===== src/rtl/gmii_rx_deframer_pkg.sv =====
// Shared GMII definitions: FSM states, framing constants, error codes and the byte-wise Ethernet CRC32.
package gmii_pkg;

    typedef enum logic [1:0] {
        stIDLE,
        stPREAMBLE,
        stDATA,
        stDROP
    } gmii_state_t;

    typedef enum logic [1:0] {
        ERR_NONE = 2'd0,
        ERR_CRC  = 2'd1,
        ERR_LEN  = 2'd2,
        ERR_RXER = 2'd3
    } gmii_err_t;

    localparam logic [7:0]  PREAMBLE_BYTE = 8'h55;
    localparam logic [7:0]  SFD_BYTE      = 8'hD5;
    localparam int          FCS_LEN       = 4;
    localparam logic [31:0] CRC32_POLY    = 32'h04C1_1DB7;

    // MSB-first register, data bits consumed LSB first; FCS byte j bit k is ~crc[31-8j-k].
    function automatic logic [31:0] eth_crc32_8d(input logic [31:0] crc, input logic [7:0] data);
        logic [31:0] c;
        logic        fb;
        c = crc;
        for (int k = 0; k < 8; k++) begin
            fb = c[31] ^ data[k];
            c  = {c[30:0], 1'b0};
            if (fb) begin
                c = c ^ CRC32_POLY;
            end
        end
        return c;
    endfunction

endpackage


===== src/rtl/gmii_fcs_delay.sv =====
// Holds the last FCS_LEN frame bytes back from the output so the FCS never reaches the payload
// stream, plus the pending byte that is next in line for emission.
module gmii_fcs_delay
    import gmii_pkg::*;
(
    input  logic                 i_clk,
    input  logic                 i_rst_n,
    input  logic                 i_shift,
    input  logic                 i_load,
    input  logic [7:0]           i_byte,
    output logic [7:0]           o_shift_out,
    output logic [7:0]           o_pend,
    output logic [8*FCS_LEN-1:0] o_fcs
);

    logic [7:0] r_line [FCS_LEN];
    logic [7:0] r_pend;

    always_ff @(posedge i_clk or negedge i_rst_n) begin
        if (!i_rst_n) begin
            for (int i = 0; i < FCS_LEN; i++) begin
                r_line[i] <= '0;
            end
            r_pend <= '0;
        end else begin
            if (i_shift) begin
                r_line[0] <= i_byte;
                for (int i = 1; i < FCS_LEN; i++) begin
                    r_line[i] <= r_line[i-1];
                end
            end
            if (i_load) begin
                r_pend <= r_line[FCS_LEN-1];
            end
        end
    end

    assign o_shift_out = r_line[FCS_LEN-1];
    assign o_pend      = r_pend;

    // Oldest byte (first FCS byte on the wire) lands in the low byte lane.
    always_comb begin
        o_fcs = '0;
        for (int j = 0; j < FCS_LEN; j++) begin
            o_fcs[8*j +: 8] = r_line[FCS_LEN-1-j];
        end
    end

endmodule


===== src/rtl/gmii_rx_deframer.sv =====
// GMII receive deframer: strips preamble/SFD/FCS, checks CRC32, flags length and RX_ER errors.
// Defining GMII_RX_STATS_EN adds saturating good/CRC/length/fragment counters.
module gmii_rx_deframer
    import gmii_pkg::*;
#(
    parameter int pMIN_LEN      = 64,
    parameter int pMAX_LEN      = 1518,
    parameter int pMAX_PREAMBLE = 7
) (
    input  logic        iclk,
    input  logic        irst_n,
    input  logic        ival,
    input  logic        ier,
    input  logic [7:0]  idata,
    output logic        oval,
    output logic [7:0]  odata,
    output logic        osop,
    output logic        oeop,
    output logic        oerr,
    output logic [1:0]  oerr_type,
    output logic [7:0]  opkt_cnt
`ifdef GMII_RX_STATS_EN
    ,
    output logic [31:0] ogood_cnt,
    output logic [31:0] ocrc_err_cnt,
    output logic [31:0] olen_err_cnt,
    output logic [31:0] ofrag_cnt
`endif
);

    localparam int LEN_W = $clog2(pMAX_LEN + 2);
    localparam int PRE_W = $clog2(pMAX_PREAMBLE + 2);
    localparam logic [LEN_W-1:0] LEN_SAT = LEN_W'(pMAX_LEN + 1);
    localparam logic [LEN_W-1:0] LEN_MAX = LEN_W'(pMAX_LEN);
    localparam logic [LEN_W-1:0] LEN_MIN = LEN_W'(pMIN_LEN);
    localparam logic [LEN_W-1:0] LEN_FCS = LEN_W'(FCS_LEN);
    localparam logic [PRE_W-1:0] PRE_MAX = PRE_W'(pMAX_PREAMBLE);

    gmii_state_t          r_state;
    gmii_state_t          w_state_nxt;
    logic [PRE_W-1:0]     r_pre_cnt;
    logic [LEN_W-1:0]     r_len;
    logic [31:0]          r_crc;
    logic                 r_rx_er;
    logic                 r_sop_pend;

    logic                 r_oval;
    logic [7:0]           r_odata;
    logic                 r_osop;
    logic                 r_oeop;
    logic                 r_oerr;
    logic [1:0]           r_oerr_type;
    logic [7:0]           r_opkt_cnt;

    logic                 w_in_data;
    logic                 w_byte;
    logic                 w_end;
    logic                 w_len_ok;
    logic                 w_load;
    logic                 w_emit;
    logic                 w_deliver;
    logic                 w_sfd;
    logic                 w_pre_first;
    logic                 w_pre_inc;
    logic                 w_crc_bad;
    logic                 w_len_bad;
    logic                 w_rxer;
    gmii_err_t            w_err_type;
    logic [7:0]           w_shift_out;
    logic [7:0]           w_pend;
    logic [8*FCS_LEN-1:0] w_fcs;
    logic [31:0]          w_fcs_exp;

    gmii_fcs_delay u_fcs_delay (
        .i_clk       (iclk),
        .i_rst_n     (irst_n),
        .i_shift     (w_byte),
        .i_load      (w_load),
        .i_byte      (idata),
        .o_shift_out (w_shift_out),
        .o_pend      (w_pend),
        .o_fcs       (w_fcs)
    );

    always_ff @(posedge iclk or negedge irst_n) begin
        if (!irst_n) begin
            r_state <= stIDLE;
        end else begin
            r_state <= w_state_nxt;
        end
    end

    always_comb begin
        w_state_nxt = r_state;
        case (r_state)
            stIDLE: begin
                if (ival) begin
                    w_state_nxt = (idata == PREAMBLE_BYTE) ? stPREAMBLE : stDROP;
                end
            end
            stPREAMBLE: begin
                if (!ival) begin
                    w_state_nxt = stIDLE;
                end else if (idata == SFD_BYTE) begin
                    w_state_nxt = stDATA;
                end else if ((idata != PREAMBLE_BYTE) || (r_pre_cnt >= PRE_MAX)) begin
                    w_state_nxt = stDROP;
                end
            end
            stDATA, stDROP: begin
                if (!ival) begin
                    w_state_nxt = stIDLE;
                end
            end
            default: w_state_nxt = stIDLE;
        endcase
    end

    assign w_in_data   = (r_state == stDATA);
    assign w_byte      = w_in_data && ival;
    assign w_end       = w_in_data && !ival;
    assign w_sfd       = (r_state == stPREAMBLE) && (w_state_nxt == stDATA);
    assign w_pre_first = (r_state == stIDLE) && ival && (idata == PREAMBLE_BYTE);
    assign w_pre_inc   = (r_state == stPREAMBLE) && ival && (idata == PREAMBLE_BYTE) && (r_pre_cnt < PRE_MAX);

    // Once the frame would exceed pMAX_LEN the pending byte freezes, so the eop byte is the last legal one.
    assign w_len_ok  = (r_len < LEN_MAX);
    assign w_load    = w_byte && w_len_ok && (r_len >= LEN_FCS);
    assign w_emit    = w_load && (r_len > LEN_FCS);
    assign w_deliver = w_end && (r_len > LEN_FCS);

    always_comb begin
        w_fcs_exp = '0;
        for (int i = 0; i < 32; i++) begin
            w_fcs_exp[i] = ~r_crc[31-i];
        end
    end

    assign w_crc_bad = (w_fcs != w_fcs_exp);
    assign w_len_bad = (r_len < LEN_MIN) || (r_len > LEN_MAX);
    assign w_rxer    = r_rx_er || ier;

    always_comb begin
        w_err_type = ERR_NONE;
        if (w_rxer) begin
            w_err_type = ERR_RXER;
        end else if (w_len_bad) begin
            w_err_type = ERR_LEN;
        end else if (w_crc_bad) begin
            w_err_type = ERR_CRC;
        end
    end

    always_ff @(posedge iclk or negedge irst_n) begin
        if (!irst_n) begin
            r_pre_cnt  <= '0;
            r_len      <= '0;
            r_crc      <= '1;
            r_rx_er    <= 1'b0;
            r_sop_pend <= 1'b0;
        end else begin
            if (w_pre_first) begin
                r_pre_cnt <= PRE_W'(1);
            end else if (w_pre_inc) begin
                r_pre_cnt <= r_pre_cnt + 1'b1;
            end
            if (w_sfd) begin
                r_crc      <= '1;
                r_len      <= '0;
                r_rx_er    <= 1'b0;
                r_sop_pend <= 1'b1;
            end else begin
                if (w_load) begin
                    r_crc <= eth_crc32_8d(r_crc, w_shift_out);
                end
                if (w_byte && (r_len != LEN_SAT)) begin
                    r_len <= r_len + 1'b1;
                end
                if (w_in_data && ier) begin
                    r_rx_er <= 1'b1;
                end
                if (w_emit || w_deliver) begin
                    r_sop_pend <= 1'b0;
                end
            end
        end
    end

    always_ff @(posedge iclk or negedge irst_n) begin
        if (!irst_n) begin
            r_oval      <= 1'b0;
            r_odata     <= '0;
            r_osop      <= 1'b0;
            r_oeop      <= 1'b0;
            r_oerr      <= 1'b0;
            r_oerr_type <= '0;
            r_opkt_cnt  <= '0;
        end else begin
            r_oval      <= 1'b0;
            r_odata     <= '0;
            r_osop      <= 1'b0;
            r_oeop      <= 1'b0;
            r_oerr      <= 1'b0;
            r_oerr_type <= '0;
            if (w_emit || w_deliver) begin
                r_oval  <= 1'b1;
                r_odata <= w_pend;
                r_osop  <= r_sop_pend;
            end
            if (w_deliver) begin
                r_oeop      <= 1'b1;
                r_oerr      <= (w_err_type != ERR_NONE);
                r_oerr_type <= w_err_type;
                r_opkt_cnt  <= r_opkt_cnt + 8'd1;
            end
        end
    end

    assign oval      = r_oval;
    assign odata     = r_odata;
    assign osop      = r_osop;
    assign oeop      = r_oeop;
    assign oerr      = r_oerr;
    assign oerr_type = r_oerr_type;
    assign opkt_cnt  = r_opkt_cnt;

`ifdef GMII_RX_STATS_EN
    logic [31:0] r_good_cnt;
    logic [31:0] r_crc_err_cnt;
    logic [31:0] r_len_err_cnt;
    logic [31:0] r_frag_cnt;
    logic        w_short;
    logic        w_drop_entry;

    assign w_short      = w_end && (r_len <= LEN_FCS);
    assign w_drop_entry = (w_state_nxt == stDROP) && (r_state != stDROP);

    always_ff @(posedge iclk or negedge irst_n) begin
        if (!irst_n) begin
            r_good_cnt    <= '0;
            r_crc_err_cnt <= '0;
            r_len_err_cnt <= '0;
            r_frag_cnt    <= '0;
        end else begin
            if (w_deliver && (w_err_type == ERR_NONE) && (r_good_cnt != '1)) begin
                r_good_cnt <= r_good_cnt + 32'd1;
            end
            if (w_deliver && (w_err_type == ERR_CRC) && (r_crc_err_cnt != '1)) begin
                r_crc_err_cnt <= r_crc_err_cnt + 32'd1;
            end
            if (w_deliver && (w_err_type == ERR_LEN) && (r_len_err_cnt != '1)) begin
                r_len_err_cnt <= r_len_err_cnt + 32'd1;
            end
            if ((w_short || w_drop_entry) && (r_frag_cnt != '1)) begin
                r_frag_cnt <= r_frag_cnt + 32'd1;
            end
        end
    end

    assign ogood_cnt    = r_good_cnt;
    assign ocrc_err_cnt = r_crc_err_cnt;
    assign olen_err_cnt = r_len_err_cnt;
    assign ofrag_cnt    = r_frag_cnt;
`endif

endmodule


===== config.mk =====
export PLATFORM = asap7
export DESIGN_NAME = gmii_rx_deframer
export DESIGN_NICKNAME = d
export VERILOG_FILES = /design/src/rtl/gmii_rx_deframer_pkg.sv /design/src/rtl/gmii_fcs_delay.sv /design/src/rtl/gmii_rx_deframer.sv
export SDC_FILE = /design/constraint.sdc
export NUM_CORES = 1
export LEC_CHECK = 0
export ABC_AREA = 1
export BUFFER_PORTS_ARGS = -buffer_cell BUFx2_ASAP7_75t_R
export CELL_PAD_IN_SITES_DETAIL_PLACEMENT = 1
export CELL_PAD_IN_SITES_GLOBAL_PLACEMENT = 1
export CORE_MARGIN = 1
export CORE_UTILIZATION = 39
export CORNER = BC
export CTS_CLUSTER_SIZE = 16
export DETAILED_ROUTE_END_ITERATION = 6
export PLACE_DENSITY_LB_ADDON = 0.1
export REMOVE_ABC_BUFFERS = 1
export SYNTH_ARGS = -nofsm -noshare
export SYNTH_HDL_FRONTEND = slang
export SYNTH_SLANG_ARGS = --single-unit

===== constraint.sdc =====
# times in ps, capacitances in fF
create_clock -name iclk -period 330 [get_ports iclk]
set_clock_uncertainty 20 [all_clocks]
set_input_delay 99 -clock iclk [delete_from_list [all_inputs] [get_ports iclk]]
set_output_delay 99 -clock iclk [all_outputs]
set_load 1 [all_outputs]

Word level (Yosys, flattened, before mapping)
Index checks and enable logic that the tools add are counted.
{"block": "word_totals", "reg_bits": 113, "elab_cells": 160, "input_bits": 12, "output_inout_bits": 22}
{"block": "op_classes", "bitwise_logic": 48, "n_reduce_logical": 27, "muxes": 48, "addsub": 3, "n_lt_le_gt_ge": 7, "n_eq_ne": 9}
{"op": "$mux W32", "count": 16}
{"op": "$mux W27", "count": 8}
{"op": "$not A14 Y14", "count": 8}
{"op": "$ne A32 B32 Y1", "count": 1}
{"op": "$not A1 Y1", "count": 32}
{"op": "$mux W11", "count": 2}
{"op": "$mux W2", "count": 9}
{"op": "$logic_and A1 B1 Y1", "count": 14}
{"op": "$reduce_bool A2 Y1", "count": 6}
{"op": "$add A11 B1 Y11 const B", "count": 1}
{"op": "$ge A11 B3 Y1 const B", "count": 1}
{"op": "$gt A11 B11 Y1 const B", "count": 1}
{"op": "$gt A11 B3 Y1 const B", "count": 1}
{"op": "$lt A11 B11 Y1 const B", "count": 1}
{"op": "$lt A11 B7 Y1 const B", "count": 1}
{"op": "$ne A11 B11 Y1 const B", "count": 1}
{"op": "$mux W1", "count": 9}
{"op": "$add A8 B1 Y8 const B", "count": 1}
{"op": "$eq A8 B7 Y1 const B", "count": 1}
{"op": "$eq A8 B8 Y1 const B", "count": 1}
{"op": "$mux W4", "count": 2}
{"op": "$mux W8", "count": 1}
{"op": "$ne A8 B7 Y1 const B", "count": 1}
{"op": "$xor A1 B1 Y1", "count": 8}
{"op": "10 further kinds", "count": 15}

Depth between registers and ports, before layout
Gate-level depths: netlist of the first run.
{"block": "depth", "ltp_word": 37, "depth_mapped": 12, "mapped_depth_nobuf": 11}

Cells and area by module
A second synthesis of the first run with hierarchy kept.
{"block": "hier_totals", "cells_unflattened": 695, "area_unflattened_um2": 104.334}
{"mod": "gmii_rx_deframer", "instances": 1, "cells_per_inst": 484, "area_per_inst_um2": 72.667, "seq_area_each_um2": 27.673}
{"mod": "gmii_fcs_delay", "instances": 1, "cells_per_inst": 211, "area_per_inst_um2": 31.668, "seq_area_each_um2": 15.163}

Worst setup path before layout of the first run
OpenSTA, ideal clock, no wires.
{"block": "synth_path", "path_type": "input to register", "from": "input idata[1]", "to": "register r_crc[23]", "n_path_buf": 2, "setup_time_ps": 15.4, "t_required_ps": 294.6, "slack_ps": 52.6, "cell_stages": 12, "t_arrival_ps": 241.9, "path_cell_list": "INVx2 -> NAND2x1 -> NOR2x2 -> NAND2x2 -> INVx3 -> NAND2x2 -> OAI21x1 -> OAI21x1 -> INVx3 -> BUFx12f -> BUFx12f -> AOI22x1"}
{"block": "synth_via", "elab_chain_len": 9, "word_cells_on_any_way": 14, "cone_classes": "4 x eq/ne; 7 x mux; 3 x reduce/logical"}
{"item": "start, declared", "line_no": "gmii_rx_deframer.sv:14", "source": "input logic [7:0] idata,"}
{"item": "$ne A8 B7 Y1", "line_no": "gmii_rx_deframer.sv:106", "source": "end else if ((idata != PREAMBLE_BYTE) || (r_pre_cnt >= PRE_MAX)) begin"}
{"item": "$logic_or A1 B1 Y1", "line_no": "gmii_rx_deframer.sv:106"}
{"item": "$mux W2", "line_no": "gmii_rx_deframer.sv:106"}
{"item": "$mux W2", "line_no": "gmii_rx_deframer.sv:104", "source": "end else if (idata == SFD_BYTE) begin"}
{"item": "$mux W2", "line_no": "gmii_rx_deframer.sv:102", "source": "if (!ival) begin"}
{"item": "$pmux W2 S3 *", "line_no": "gmii_rx_deframer.sv:95", "source": "case (r_state)"}
{"item": "$eq A2 B2 Y1 *", "line_no": "gmii_rx_deframer.sv:122", "source": "assign w_sfd = (r_state == stPREAMBLE) && (w_state_nxt == stDATA);"}
{"item": "$logic_and A1 B1 Y1 *", "line_no": "gmii_rx_deframer.sv:122"}
{"item": "$mux W32 / $reduce_bool A2 Y1 (equally long branches)"}
{"item": "end signal, assigned", "line_no": "gmii_rx_deframer.sv:174", "source": "r_crc <= eth_crc32_8d(r_crc, w_shift_out);"}
{"item": "end, declared", "line_no": "gmii_rx_deframer.sv:43", "source": "logic [31:0] r_crc;"}
Every way passes the cells marked *; elsewhere a longest branch is shown, timed or not.
A chain may end at the register's enable or synchronous reset.

Worst setup path after layout of the first run
{"block": "layout_path", "from": "register r_state[0]", "to": "register r_sop_pend"}
{"block": "layout_via", "elab_chain_len": 7, "word_cells_on_any_way": 22, "cone_classes": "4 x eq/ne; 7 x mux; 11 x reduce/logical"}
{"item": "start, declared", "line_no": "gmii_rx_deframer.sv:39", "source": "gmii_state_t r_state;"}
{"item": "start signal, assigned", "line_no": "gmii_rx_deframer.sv:87", "source": "r_state <= stIDLE;"}
{"item": "start signal, assigned", "line_no": "gmii_rx_deframer.sv:89", "source": "r_state <= w_state_nxt;"}
{"item": "$mux W2 / $eq A2 B2 Y1 (equally long branches)", "line_no": "gmii_rx_deframer.sv:106, gmii_rx_deframer.sv:95, gmii_rx_deframer.sv:119"}
{"item": "$mux W2 / $logic_and A1 B1 Y1 (equally long branches)", "line_no": "gmii_rx_deframer.sv:104, gmii_rx_deframer.sv:120"}
{"item": "$mux W2 / $logic_and A1 B1 Y1 (equally long branches)", "line_no": "gmii_rx_deframer.sv:102, gmii_rx_deframer.sv:128"}
{"item": "$pmux W2 S3 / $logic_and A1 B1 Y1 (equally long branches)", "line_no": "gmii_rx_deframer.sv:95, gmii_rx_deframer.sv:128"}
{"item": "$eq A2 B2 Y1 / $logic_and A1 B1 Y1 (equally long branches)", "line_no": "gmii_rx_deframer.sv:122, gmii_rx_deframer.sv:129"}
{"item": "$logic_and A1 B1 Y1 / $logic_or A1 B1 Y1 (equally long branches)", "line_no": "gmii_rx_deframer.sv:122, gmii_rx_deframer.sv:182"}
{"item": "$mux W1 / $reduce_bool A2 Y1 (equally long branches)"}
{"item": "end signal, assigned", "line_no": "gmii_rx_deframer.sv:160", "source": "r_sop_pend <= 1'b0;"}
{"item": "end signal, assigned", "line_no": "gmii_rx_deframer.sv:171", "source": "r_sop_pend <= 1'b1;"}
{"item": "end signal, assigned", "line_no": "gmii_rx_deframer.sv:183", "source": "r_sop_pend <= 1'b0;"}
{"item": "end, declared", "line_no": "gmii_rx_deframer.sv:45", "source": "logic r_sop_pend;"}
Parallel ways exist; a longest one is shown, timed or not.

==> flow_metrics.env, run 1 <==
export IMPL_syn_inst=655
export IMPL_fin_crit_ps=269
export IMPL_top_layer_used="M5"
export IMPL_htreeDepth=4
export IMPL_worst_path_max_delay_cell="DFFASRHQNx1"
export IMPL_ir_worst_vdd_uv=11000
export IMPL_pwr_share_comb=0.649
export IMPL_critPathKind="register to register"
export IMPL_num_rows=59
export IMPL_track_usage=0.0782
export IMPL_gp_congestion=0.550
export IMPL_syn_avg_cell_area_sq_um=0.153
export IMPL_rr_worst_depth=9
export IMPL_worstMarginPinSlew_ps=117
export IMPL_root_buffer="BUFx4"
export IMPL_synth_distinct_cells=29
export IMPL_initial_core_util=0.393
export IMPL_pwr_density_cell_mw_per_mm2=39000
export IMPL_n_antenna_cell=0
export IMPL_core_area_sq_um=255
export IMPL_final_cell_count_no_fill=941
export IMPL_grt_pass1_wl_mm=3.18
export IMPL_required_ps=355
export IMPL_viasPerCell=6.41
export IMPL_place_ws_ps=22.6
export IMPL_dieArea_sq_um=325
export IMPL_critPathArrivalTime_ps=294
export IMPL_cts_resized=0
export IMPL_fin_ws_ps=61.0
export IMPL_syn_area_sq_um=100
export IMPL_firstDrtPassIters=3
export IMPL_max_freq_mhz=3720
export IMPL_ys_seq_elements=113
export IMPL_port_buffers=33
export IMPL_clockPowerShare=0.138
export IMPL_rsz0062_at_grt="no"
export IMPL_cap_violations=0
export IMPL_die_h_um=18.0
export IMPL_tritoncts="done"
export IMPL_insertion_delay_ps=61
export IMPL_p_sw_mw=1.84
export IMPL_slowest_delay_ps=52
export IMPL_io_pins=34
export IMPL_start_kind="register"
export IMPL_pwr_share_seq=0.213
export IMPL_m4_length_um=85
export IMPL_ant_nets=0
export IMPL_hold_depth=1
export IMPL_grt_pass1_vias=5877
export IMPL_numCtsBuffers=17
export IMPL_wl_per_cell_um=2.14
export IMPL_post_cts_repair_setup_buffers=0
export IMPL_cp_cell_sequence="INVx2 -> NOR2x2 -> NAND2x2 -> INVx3 -> OAI21x1 -> NOR2x2 -> NAND2x2 -> NAND2x2 -> OAI21x1"
export IMPL_grt_overflow=0
export IMPL_grt_max_degree=37
export IMPL_outcome="finished, final reports clean"
export IMPL_r2r_start="r_state[0]"
export IMPL_timing_hold_ws_ps=16.4
export IMPL_vias=6031
export IMPL_fill_cells=1561
export IMPL_final_layout_size_suffix_gt1_frac=0.277
export IMPL_drc_errors=0
export IMPL_clock_sinks=113
export IMPL_syn2layout_area_growth_pct=15.2
export IMPL_clk_pin_slew_ps=11
export IMPL_die_x_um=18.0
export IMPL_drt_iter0_markers=87
export IMPL_wl_mm=2.01
export IMPL_switching_share=0.410
export IMPL_drv_slew=0
export IMPL_crit_path_start="r_state[0]"
export IMPL_nets=822
export IMPL_wl_m3_mm=1.03
export IMPL_ctsLongestPathBuffers=2
export IMPL_wl_m2_um=862
export IMPL_relSlewSlack=0.634
export IMPL_hold_buffers=0
export IMPL_finalSetupViolCount=0
export IMPL_p_leak_nw=60.9
export IMPL_final_hold_violation_count=0
export IMPL_internal_power_mw=2.65
export IMPL_hpwl_mm=1.50
export IMPL_ys_seq_area_frac=0.428
export IMPL_final_period_utilization=0.815
export IMPL_hold_class="register to register"
export IMPL_hold_start="u_fcs_delay.o_pend[1]"
export IMPL_finalPower_mw=4.49
export IMPL_yosysWarnings=1
export IMPL_cp_max_fo=15
export IMPL_end_kind="register"
export IMPL_placed_cells=909
export IMPL_fin_tns_setup_ps=0
export IMPL_crit_path_frequent_cell="NAND2x2"
-- layer usage --
layer,GRT usage,vias up
M7,0,-
M6,0,0
M5,0.0180,0
M4,0.0143,28
M3,0.162,176
M2,0.187,3567
M1,-,2260
-- worst paths after layout --
path                                         endpoint  slack (ps)
max                                        r_sop_pend          61
min                                          odata[1]          16
max reg2reg                                r_sop_pend          61
min reg2reg                                  odata[1]          16
max in group asynchronous                    r_crc[9]         165
min in group asynchronous  u_fcs_delay.o_shift_out[7]          27
-- logic make-up (layout without fill, tap and decap cells) --
group           count (synthesis)  in the layout  share of synthesized area
simple gates                  193            193                      0.187
compound gates                133            133                      0.150
flops                         113            113                      0.428
buf+inv                       108            164                     0.0622
xor+xnor                      107            107                      0.172
other cells                     1            113                   0.000437
-- registers in the layout (all words and copies together), names as in the netlist --
| register | flops |
|---|---|
| r_pre_cnt | 4 |
| u_fcs_delay.o_shift_out | 8 |
| r_len | 11 |
| r_crc | 32 |
| oerr | 1 |
| oeop | 1 |
| r_rx_er | 1 |
| oerr_type | 2 |
| osop | 1 |
| u_fcs_delay.o_pend | 8 |
| r_sop_pend | 1 |
| oval | 1 |
| odata | 8 |
| u_fcs_delay.o_fcs | 24 |
| r_state | 2 |
| opkt_cnt | 8 |
-- stage by stage --
step,util,area [sq um]
4_1_cts,0.453,115
6_report,0.453,115
3_5_place_dp,0.432,110
5_1_grt,0.453,115
3_3_place_gp,0.432,110
2_1_floorplan,-,103
-- cells in the final DEF (no fill, tap or decap) --
cell / synthesis / final
DFFASRHQNx1: 113 / 113
TIEHIx1: 1 / 113
XOR2x2: 96 / 96
INVx1: 75 / 75
NOR2x1: 71 / 71
NAND2x1: 61 / 61
AO21x1: 46 / 46
AOI21x1: 33 / 33
BUFx2: 12 / 33
AOI22x1: 29 / 29
OAI21x1: 21 / 21
AND3x1: 17 / 17
BUFx10: 0 / 16
AND2x2: 13 / 13
XNOR2x2: 11 / 11
NAND3x1: 10 / 10
NAND2x2: 9 / 9
INVx2: 7 / 7
INVx3: 4 / 7
BUFx3: 5 / 7
BUFx6f: 2 / 7
NOR2x2: 4 / 4
NOR3x1: 4 / 4
INVx5: 0 / 4
OA21x2: 3 / 3
INVx4: 0 / 3
OR2x2: 2 / 2
BUFx12: 0 / 2
BUFx8: 0 / 2
AND2x4: 1 / 1
AND4x1: 1 / 1
AOI211x1: 1 / 1
BUFx4: 0 / 1
-- cell type report --
class | count | area [sq um] | share of cell area
Clock inverter | 10 | 0.889 | 0.00772
Inverter | 86 | 3.98 | 0.0345
Timing Repair Buffer | 46 | 3.97 | 0.0344
Sequential cell | 113 | 42.8 | 0.372
Tap cell | 118 | 3.44 | 0.0299
Tie cell | 113 | 4.94 | 0.0429
Multi-Input combinational cell | 433 | 50.9 | 0.442
Clock buffer | 22 | 4.26 | 0.0369
-- worst max-delay path: cells and delay by family, from the launching register on --
family          cells  cell delay (ps)
compound gates      2               19
buf+inv             2               23
flops               1               52
simple gates        5              132
-- power by group through the flow --
stage               clock network (mW)  registers (mW)  logic (mW)
finish                           0.620           0.957        2.92
global route                     0.644           0.972        3.03
CTS                              0.627           0.959        2.93
detailed placement                   0           0.969        2.92
global placement                     0           0.966        2.90
floorplan                            0           0.932        2.61
-- cell usage after synthesis --
library cell,instances,area [sq um]
AND2x2,13,1.14
AND2x4,1,0.146
AND3x1,17,1.49
AND4x1,1,0.102
AO21x1,46,4.02
AOI211x1,1,0.175
AOI21x1,33,3.85
AOI22x1,29,4.23
BUFx12f,2,0.525
BUFx2,12,0.875
BUFx3,5,0.437
BUFx4f,1,0.117
BUFx6f,2,0.292
DFFASRHQNx1,113,42.8
INVx1,75,3.28
INVx2,7,0.408
INVx3,4,0.292
NAND2x1,61,5.34
NAND2x2,9,1.31
NAND3x1,10,1.60
NOR2x1,71,6.21
NOR2x2,4,0.583
NOR3x1,4,0.642
OA21x2,3,0.306
OAI21x1,21,2.45
OR2x2,2,0.175
TIEHIx1,1,0.0437
XNOR2x2,11,1.76
XOR2x2,96,15.4
No activity file was read; power rests on OpenSTA's default activity.
==> run 2, diff against run 1 <==
==> constraint.sdc (replaced) <==
# times in ps, capacitances in fF
create_clock -name iclk -period 274 [get_ports iclk]
set_clock_uncertainty 20 [all_clocks]
set_input_delay 82.2 -clock iclk [delete_from_list [all_inputs] [get_ports iclk]]
set_output_delay 82.2 -clock iclk [all_outputs]
set_load 1 [all_outputs]
==> flow_metrics.env, run 2 (synthesis results as in run 1) <==
export IMPL_pwr_share_comb=0.649
export IMPL_cts_resized=0
export IMPL_post_cts_repair_setup_buffers=0
export IMPL_die_h_um=18.0
export IMPL_dieArea_sq_um=325
export IMPL_port_buffers=33
export IMPL_placed_cells=924
export IMPL_gp_congestion=0.549
export IMPL_insertion_delay_ps=62
export IMPL_critPathArrivalTime_ps=276
export IMPL_wl_mm=1.96
export IMPL_wl_m3_mm=1.01
export IMPL_pwr_density_cell_mw_per_mm2=46600
export IMPL_root_buffer="BUFx4"
export IMPL_rsz0062_at_grt="no"
export IMPL_ant_nets=0
export IMPL_grt_pass1_vias=5935
export IMPL_hold_buffers=0
export IMPL_clk_pin_slew_ps=12
export IMPL_largest_reg_flops=32
export IMPL_internal_power_mw=3.22
export IMPL_track_usage=0.0775
export IMPL_viasPerCell=6.25
export IMPL_n_antenna_cell=0
export IMPL_drt_iter0_markers=148
export IMPL_start_kind="register"
export IMPL_core_area_sq_um=255
export IMPL_finalSetupViolCount=0
export IMPL_grt_pass1_wl_mm=3.15
export IMPL_ir_worst_vdd_uv=16500
export IMPL_pwr_share_seq=0.212
export IMPL_clockPowerShare=0.139
export IMPL_max_freq_mhz=3990
export IMPL_vias=5971
export IMPL_switching_share=0.408
export IMPL_outcome="finished, final reports clean"
export IMPL_io_pins=34
export IMPL_syn2layout_area_growth_pct=16.5
export IMPL_p_sw_mw=2.22
export IMPL_htreeDepth=4
export IMPL_drc_errors=0
export IMPL_m4_length_um=76
export IMPL_end_kind="register"
export IMPL_grt_max_degree=31
export IMPL_wl_m2_um=842
export IMPL_fin_crit_ps=251
export IMPL_num_rows=59
export IMPL_final_cell_count_no_fill=956
export IMPL_final_period_utilization=0.915
export IMPL_final_cell_mix="113 x DFFASRHQNx1, 113 x TIEHIx1, 96 x XOR2x2, 75 x INVx1, 71 x NOR2x1"
export IMPL_fill_cells=1572
export IMPL_hpwl_mm=1.53
export IMPL_grt_overflow=0
export IMPL_final_hold_violation_count=0
export IMPL_final_layout_size_suffix_gt1_frac=0.290
export IMPL_ctsLongestPathBuffers=2
export IMPL_finalPower_mw=5.43
export IMPL_hold_class="input pin to asynchronous set/reset pin"
export IMPL_cap_violations=0
export IMPL_numCtsBuffers=17
export IMPL_initial_core_util=0.393
export IMPL_p_leak_nw=62.4
export IMPL_nets=837
export IMPL_cp_max_fo=7
export IMPL_worstMarginPinSlew_ps=91.4
export IMPL_clock_sinks=113
export IMPL_required_ps=300
export IMPL_die_x_um=18.0
export IMPL_tritoncts="done"
export IMPL_drv_slew=0
export IMPL_critPathKind="register to register"
export IMPL_wl_per_cell_um=2.05
export IMPL_relSlewSlack=0.714
export IMPL_firstDrtPassIters=3
export IMPL_max_flop_register="r_crc"
## run 2: cell count changes in the layout (fill, tap and decap cells not counted), sizes merged
cell,previous run,this run
BUF,68,83
## run 2: cell type report
type                       count  area [sq um]  area share
sequential                   113          42.8       0.368
tie                          113          4.94      0.0424
multi-input combinational    433          50.9       0.437
timing repair buffer          61          5.22      0.0448
tap                          118          3.44      0.0295
inverter                      86          3.98      0.0342
clock inverter                10         0.875     0.00751
clock buffer                  22          4.32      0.0370
## run 2: worst paths after layout
| kind | startpoint | cells after the start | slack, ps | endpoint |
|---|---|---|---|---|
| min reg2reg | u_fcs_delay.o_pend[1] | 1 | 17 | odata[1] |
| max | r_crc[30] | 6 | 23 | r_crc[8] |
| min in group iclk | u_fcs_delay.o_pend[1] | 1 | 17 | odata[1] |
| min | irst_n | 1 | 9 | u_fcs_delay.o_shift_out[5] |
| max reg2reg | r_crc[30] | 6 | 23 | r_crc[8] |
| max in group asynchronous | irst_n | 2 | 151 | r_crc[7] |
## run 2: through the flow
stage	hold WS, ps	worst slack, ps	setup TNS (ps)	cell area, sq um	util
after detailed placement	18.5	0.808	0	111	0.437
after global placement	18.1	3.70	0	111	0.437
after floorplan	17.3	-99.9	-3111	103	-
after CTS	8.04	23.9	0	117	0.458
after global routing	6.56	18.1	0	117	0.458
final	8.78	23.3	0	117	0.458
## run 2: routing by layer
metal,vias to the layer above,GRT usage,share of wire
M5,0,0.0179,0.016
M7,-,0,0
M2,3498,0.184,0.43
M1,2290,-,-
M4,30,0.0163,0.039
M6,0,0,0
M3,153,0.160,0.52
## run 2: worst max-delay path, stage by stage, from the launching register on
cell         delay, ps
DFFASRHQNx1         51
XOR2x2              42
XOR2x2              42
XOR2x2              32
INVx1               19
AOI21x1             12
AOI21x1             10
## run 2: power groups by stage
| stage | Clock (mW) | Combinational, mW | Sequential, mW |
|---|---|---|---|
| 2_1_floorplan | 0 | 3.15 | 1.12 |
| 3_3_place_gp | 0 | 3.50 | 1.16 |
| 3_5_place_dp | 0 | 3.53 | 1.17 |
| 4_1_cts | 0.763 | 3.55 | 1.16 |
| 5_1_grt | 0.786 | 3.67 | 1.17 |
| 6_report | 0.754 | 3.53 | 1.15 |
==> run 3, diff against run 2 <==
--- a/config.mk
+++ b/config.mk
@@ -18,4 +18,6 @@
 export REMOVE_ABC_BUFFERS = 1
 export SYNTH_ARGS = -nofsm -noshare
 export SYNTH_HDL_FRONTEND = slang
+export SYNTH_HIERARCHICAL = 1
+export SYNTH_MINIMUM_KEEP_SIZE = 0
 export SYNTH_SLANG_ARGS = --single-unit
==> flow_metrics.env, run 3 <==
export IMPL_num_rows=60
export IMPL_firstDrtPassIters=3
export IMPL_wl_m3_mm=1.03
export IMPL_ant_nets=0
export IMPL_finalSetupViolCount=0
export IMPL_grt_max_degree=32
export IMPL_gp_congestion=0.540
export IMPL_io_pins=34
export IMPL_rsz0062_at_grt="no"
export IMPL_syn2layout_area_growth_pct=15.7
export IMPL_final_layout_size_suffix_gt1_frac=0.310
export IMPL_grt_pass1_vias=6056
export IMPL_vias=6059
export IMPL_required_ps=298
export IMPL_final_hold_violation_count=0
export IMPL_async_flop_share=1.00
export IMPL_ctsLongestPathBuffers=2
export IMPL_final_cell_mix="113 x DFFASRHQNx1, 113 x TIEHIx1, 105 x NAND2x1, 103 x INVx1, 65 x XOR2x2"
export IMPL_ys_seq_area_frac=0.411
export IMPL_wl_m2_um=849
export IMPL_pwr_density_cell_mw_per_mm2=46600
export IMPL_grt_pass1_wl_mm=3.20
export IMPL_dieArea_sq_um=337
export IMPL_critPathArrivalTime_ps=287
export IMPL_n_antenna_cell=0
export IMPL_hold_class="input pin to asynchronous set/reset pin"
export IMPL_critPathKind="register to register"
export IMPL_p_leak_nw=67.8
export IMPL_clock_sinks=113
export IMPL_outcome="finished, final reports clean"
export IMPL_start_kind="register"
export IMPL_final_cell_count_no_fill=998
export IMPL_m4_length_um=75
export IMPL_drv_slew=0
export IMPL_cp_cell_sequence="NOR2x1 -> AND2x4 -> OAI21x1 -> AOI21x1 -> NOR2x2 -> BUFx6f -> BUFx4f -> AOI22x1"
export IMPL_placed_cells=966
export IMPL_tritoncts="done"
export IMPL_cp_top_family="simple AND/OR/NAND/NOR gates"
export IMPL_relSlewSlack=0.735
export IMPL_initial_core_util=0.395
export IMPL_place_ws_ps=11.1
export IMPL_fin_ws_ps=11.3
export IMPL_die_x_um=18.4
export IMPL_cp_max_fo=18
export IMPL_end_kind="register"
export IMPL_numCtsBuffers=17
export IMPL_wl_mm=1.97
export IMPL_cp_num_buf_inv=2
export IMPL_insertion_delay_ps=62
export IMPL_hpwl_mm=1.54
export IMPL_synth_area_leaders="DFFASRHQNx1 41%, XOR2x2 10%, NAND2x1 8.8%"
export IMPL_slowest_delay_ps=54
export IMPL_synthFlopType="DFFASRHQNx1"
export IMPL_fin_crit_ps=263
export IMPL_wl_per_cell_um=1.97
export IMPL_clk_pin_slew_ps=13
export IMPL_port_buffers=33
export IMPL_viasPerCell=6.07
export IMPL_rr_worst_depth=8
export IMPL_htreeDepth=4
export IMPL_yosysWarnings=33
export IMPL_finalPower_mw=5.62
export IMPL_track_usage=0.0742
export IMPL_drc_errors=0
export IMPL_worst_path_max_delay_cell="DFFASRHQNx1"
export IMPL_largest_reg_flops=32
export IMPL_max_flop_register="r_crc"
export IMPL_synth_most_common_cell="DFFASRHQNx1"
export IMPL_worstMarginPinSlew_ps=84.7
export IMPL_synthTopCellsByCount="113 x DFFASRHQNx1, 105 x NAND2x1, 103 x INVx1, 65 x XOR2x2, 58 x NOR2x1"
export IMPL_max_freq_mhz=3810
export IMPL_utilization=0.457
export IMPL_syn_avg_cell_area_sq_um=0.150
export IMPL_ys_seq_elements=113
export IMPL_ir_worst_vdd_uv=18300
export IMPL_synth_distinct_cells=30
export IMPL_yosysTopAreaCell="DFFASRHQNx1"
export IMPL_syn_area_sq_um=104
export IMPL_nets=877
export IMPL_final_period_utilization=0.959
export IMPL_drt_iter0_markers=126
export IMPL_synth_top_area_frac=0.411
export IMPL_worstSetupPathDepth=8
export IMPL_cap_violations=0
export IMPL_die_h_um=18.4
export IMPL_root_buffer="BUFx4"
export IMPL_syn_inst=695
export IMPL_grt_overflow=0
export IMPL_core_area_sq_um=264
run 3: repair_timing:
action / CTS / global route
hold buffers: 0 / 0
setup endpoints to repair: 0 / 12
gates resized for setup: 0 / 2
setup buffers: 0 / 0
run 3: final timing paths:
kind | start | to | slack [ps]
worst max-delay path | r_len[5] | r_crc[14] | 11
worst min-delay path | irst_n | opkt_cnt[2] | 0.4
worst max register to register | r_len[5] | r_crc[14] | 11
worst min register to register | u_fcs_delay/o_fcs[29] | u_fcs_delay/o_fcs[29] | 18
max in group asynchronous | irst_n | r_crc[31] | 150
min in group iclk | idata[2] | u_fcs_delay/o_fcs[26] | 12
run 3: stage by stage:
step / TNS, ps / area, sq um / hold slack [ps]
after floorplan: -14493 / 106 / 16.9
after global placement: 0 / 115 / 18.0
after detailed placement: 0 / 115 / 18.2
after CTS: 0 / 121 / 3.74
after global routing: 0 / 121 / 0.890
final: 0 / 121 / 0.410
run 3: cell type report:
cell class              instances  area (sq um)
clock buffers                  27          5.06
clock inverters                 5         0.437
fillers                      1643           143
inverters                     107          4.88
multi-input cells             447          53.4
flip-flops and latches        113          42.8
well taps                     120          3.50
tie cells                     113          4.94
repair buffers                 66          5.69
run 3: cells by family after synthesis:
group / after synthesis / share of synthesized area
buf+inv: 133 / 0.0770
flops: 113 / 0.411
compound gates: 92 / 0.111
other cells: 2 / 0.000838
xor+xnor: 103 / 0.158
simple gates: 252 / 0.243
run 3: power by group:
| group | switching [mW] | internal [mW] |
|---|---|---|
| clock | 0.280 | 0.519 |
| sequential | 0.218 | 0.906 |
| combinational | 1.74 | 1.96 |
run 3: per-layer routing:
| metal | share of wire | GRT usage |
|---|---|---|
| M2 | 0.43 | 0.175 |
| M3 | 0.52 | 0.155 |
| M4 | 0.038 | 0.0179 |
| M5 | 0.0091 | 0.0126 |
| M6 | 0 | 0 |
| M7 | 0 | 0 |
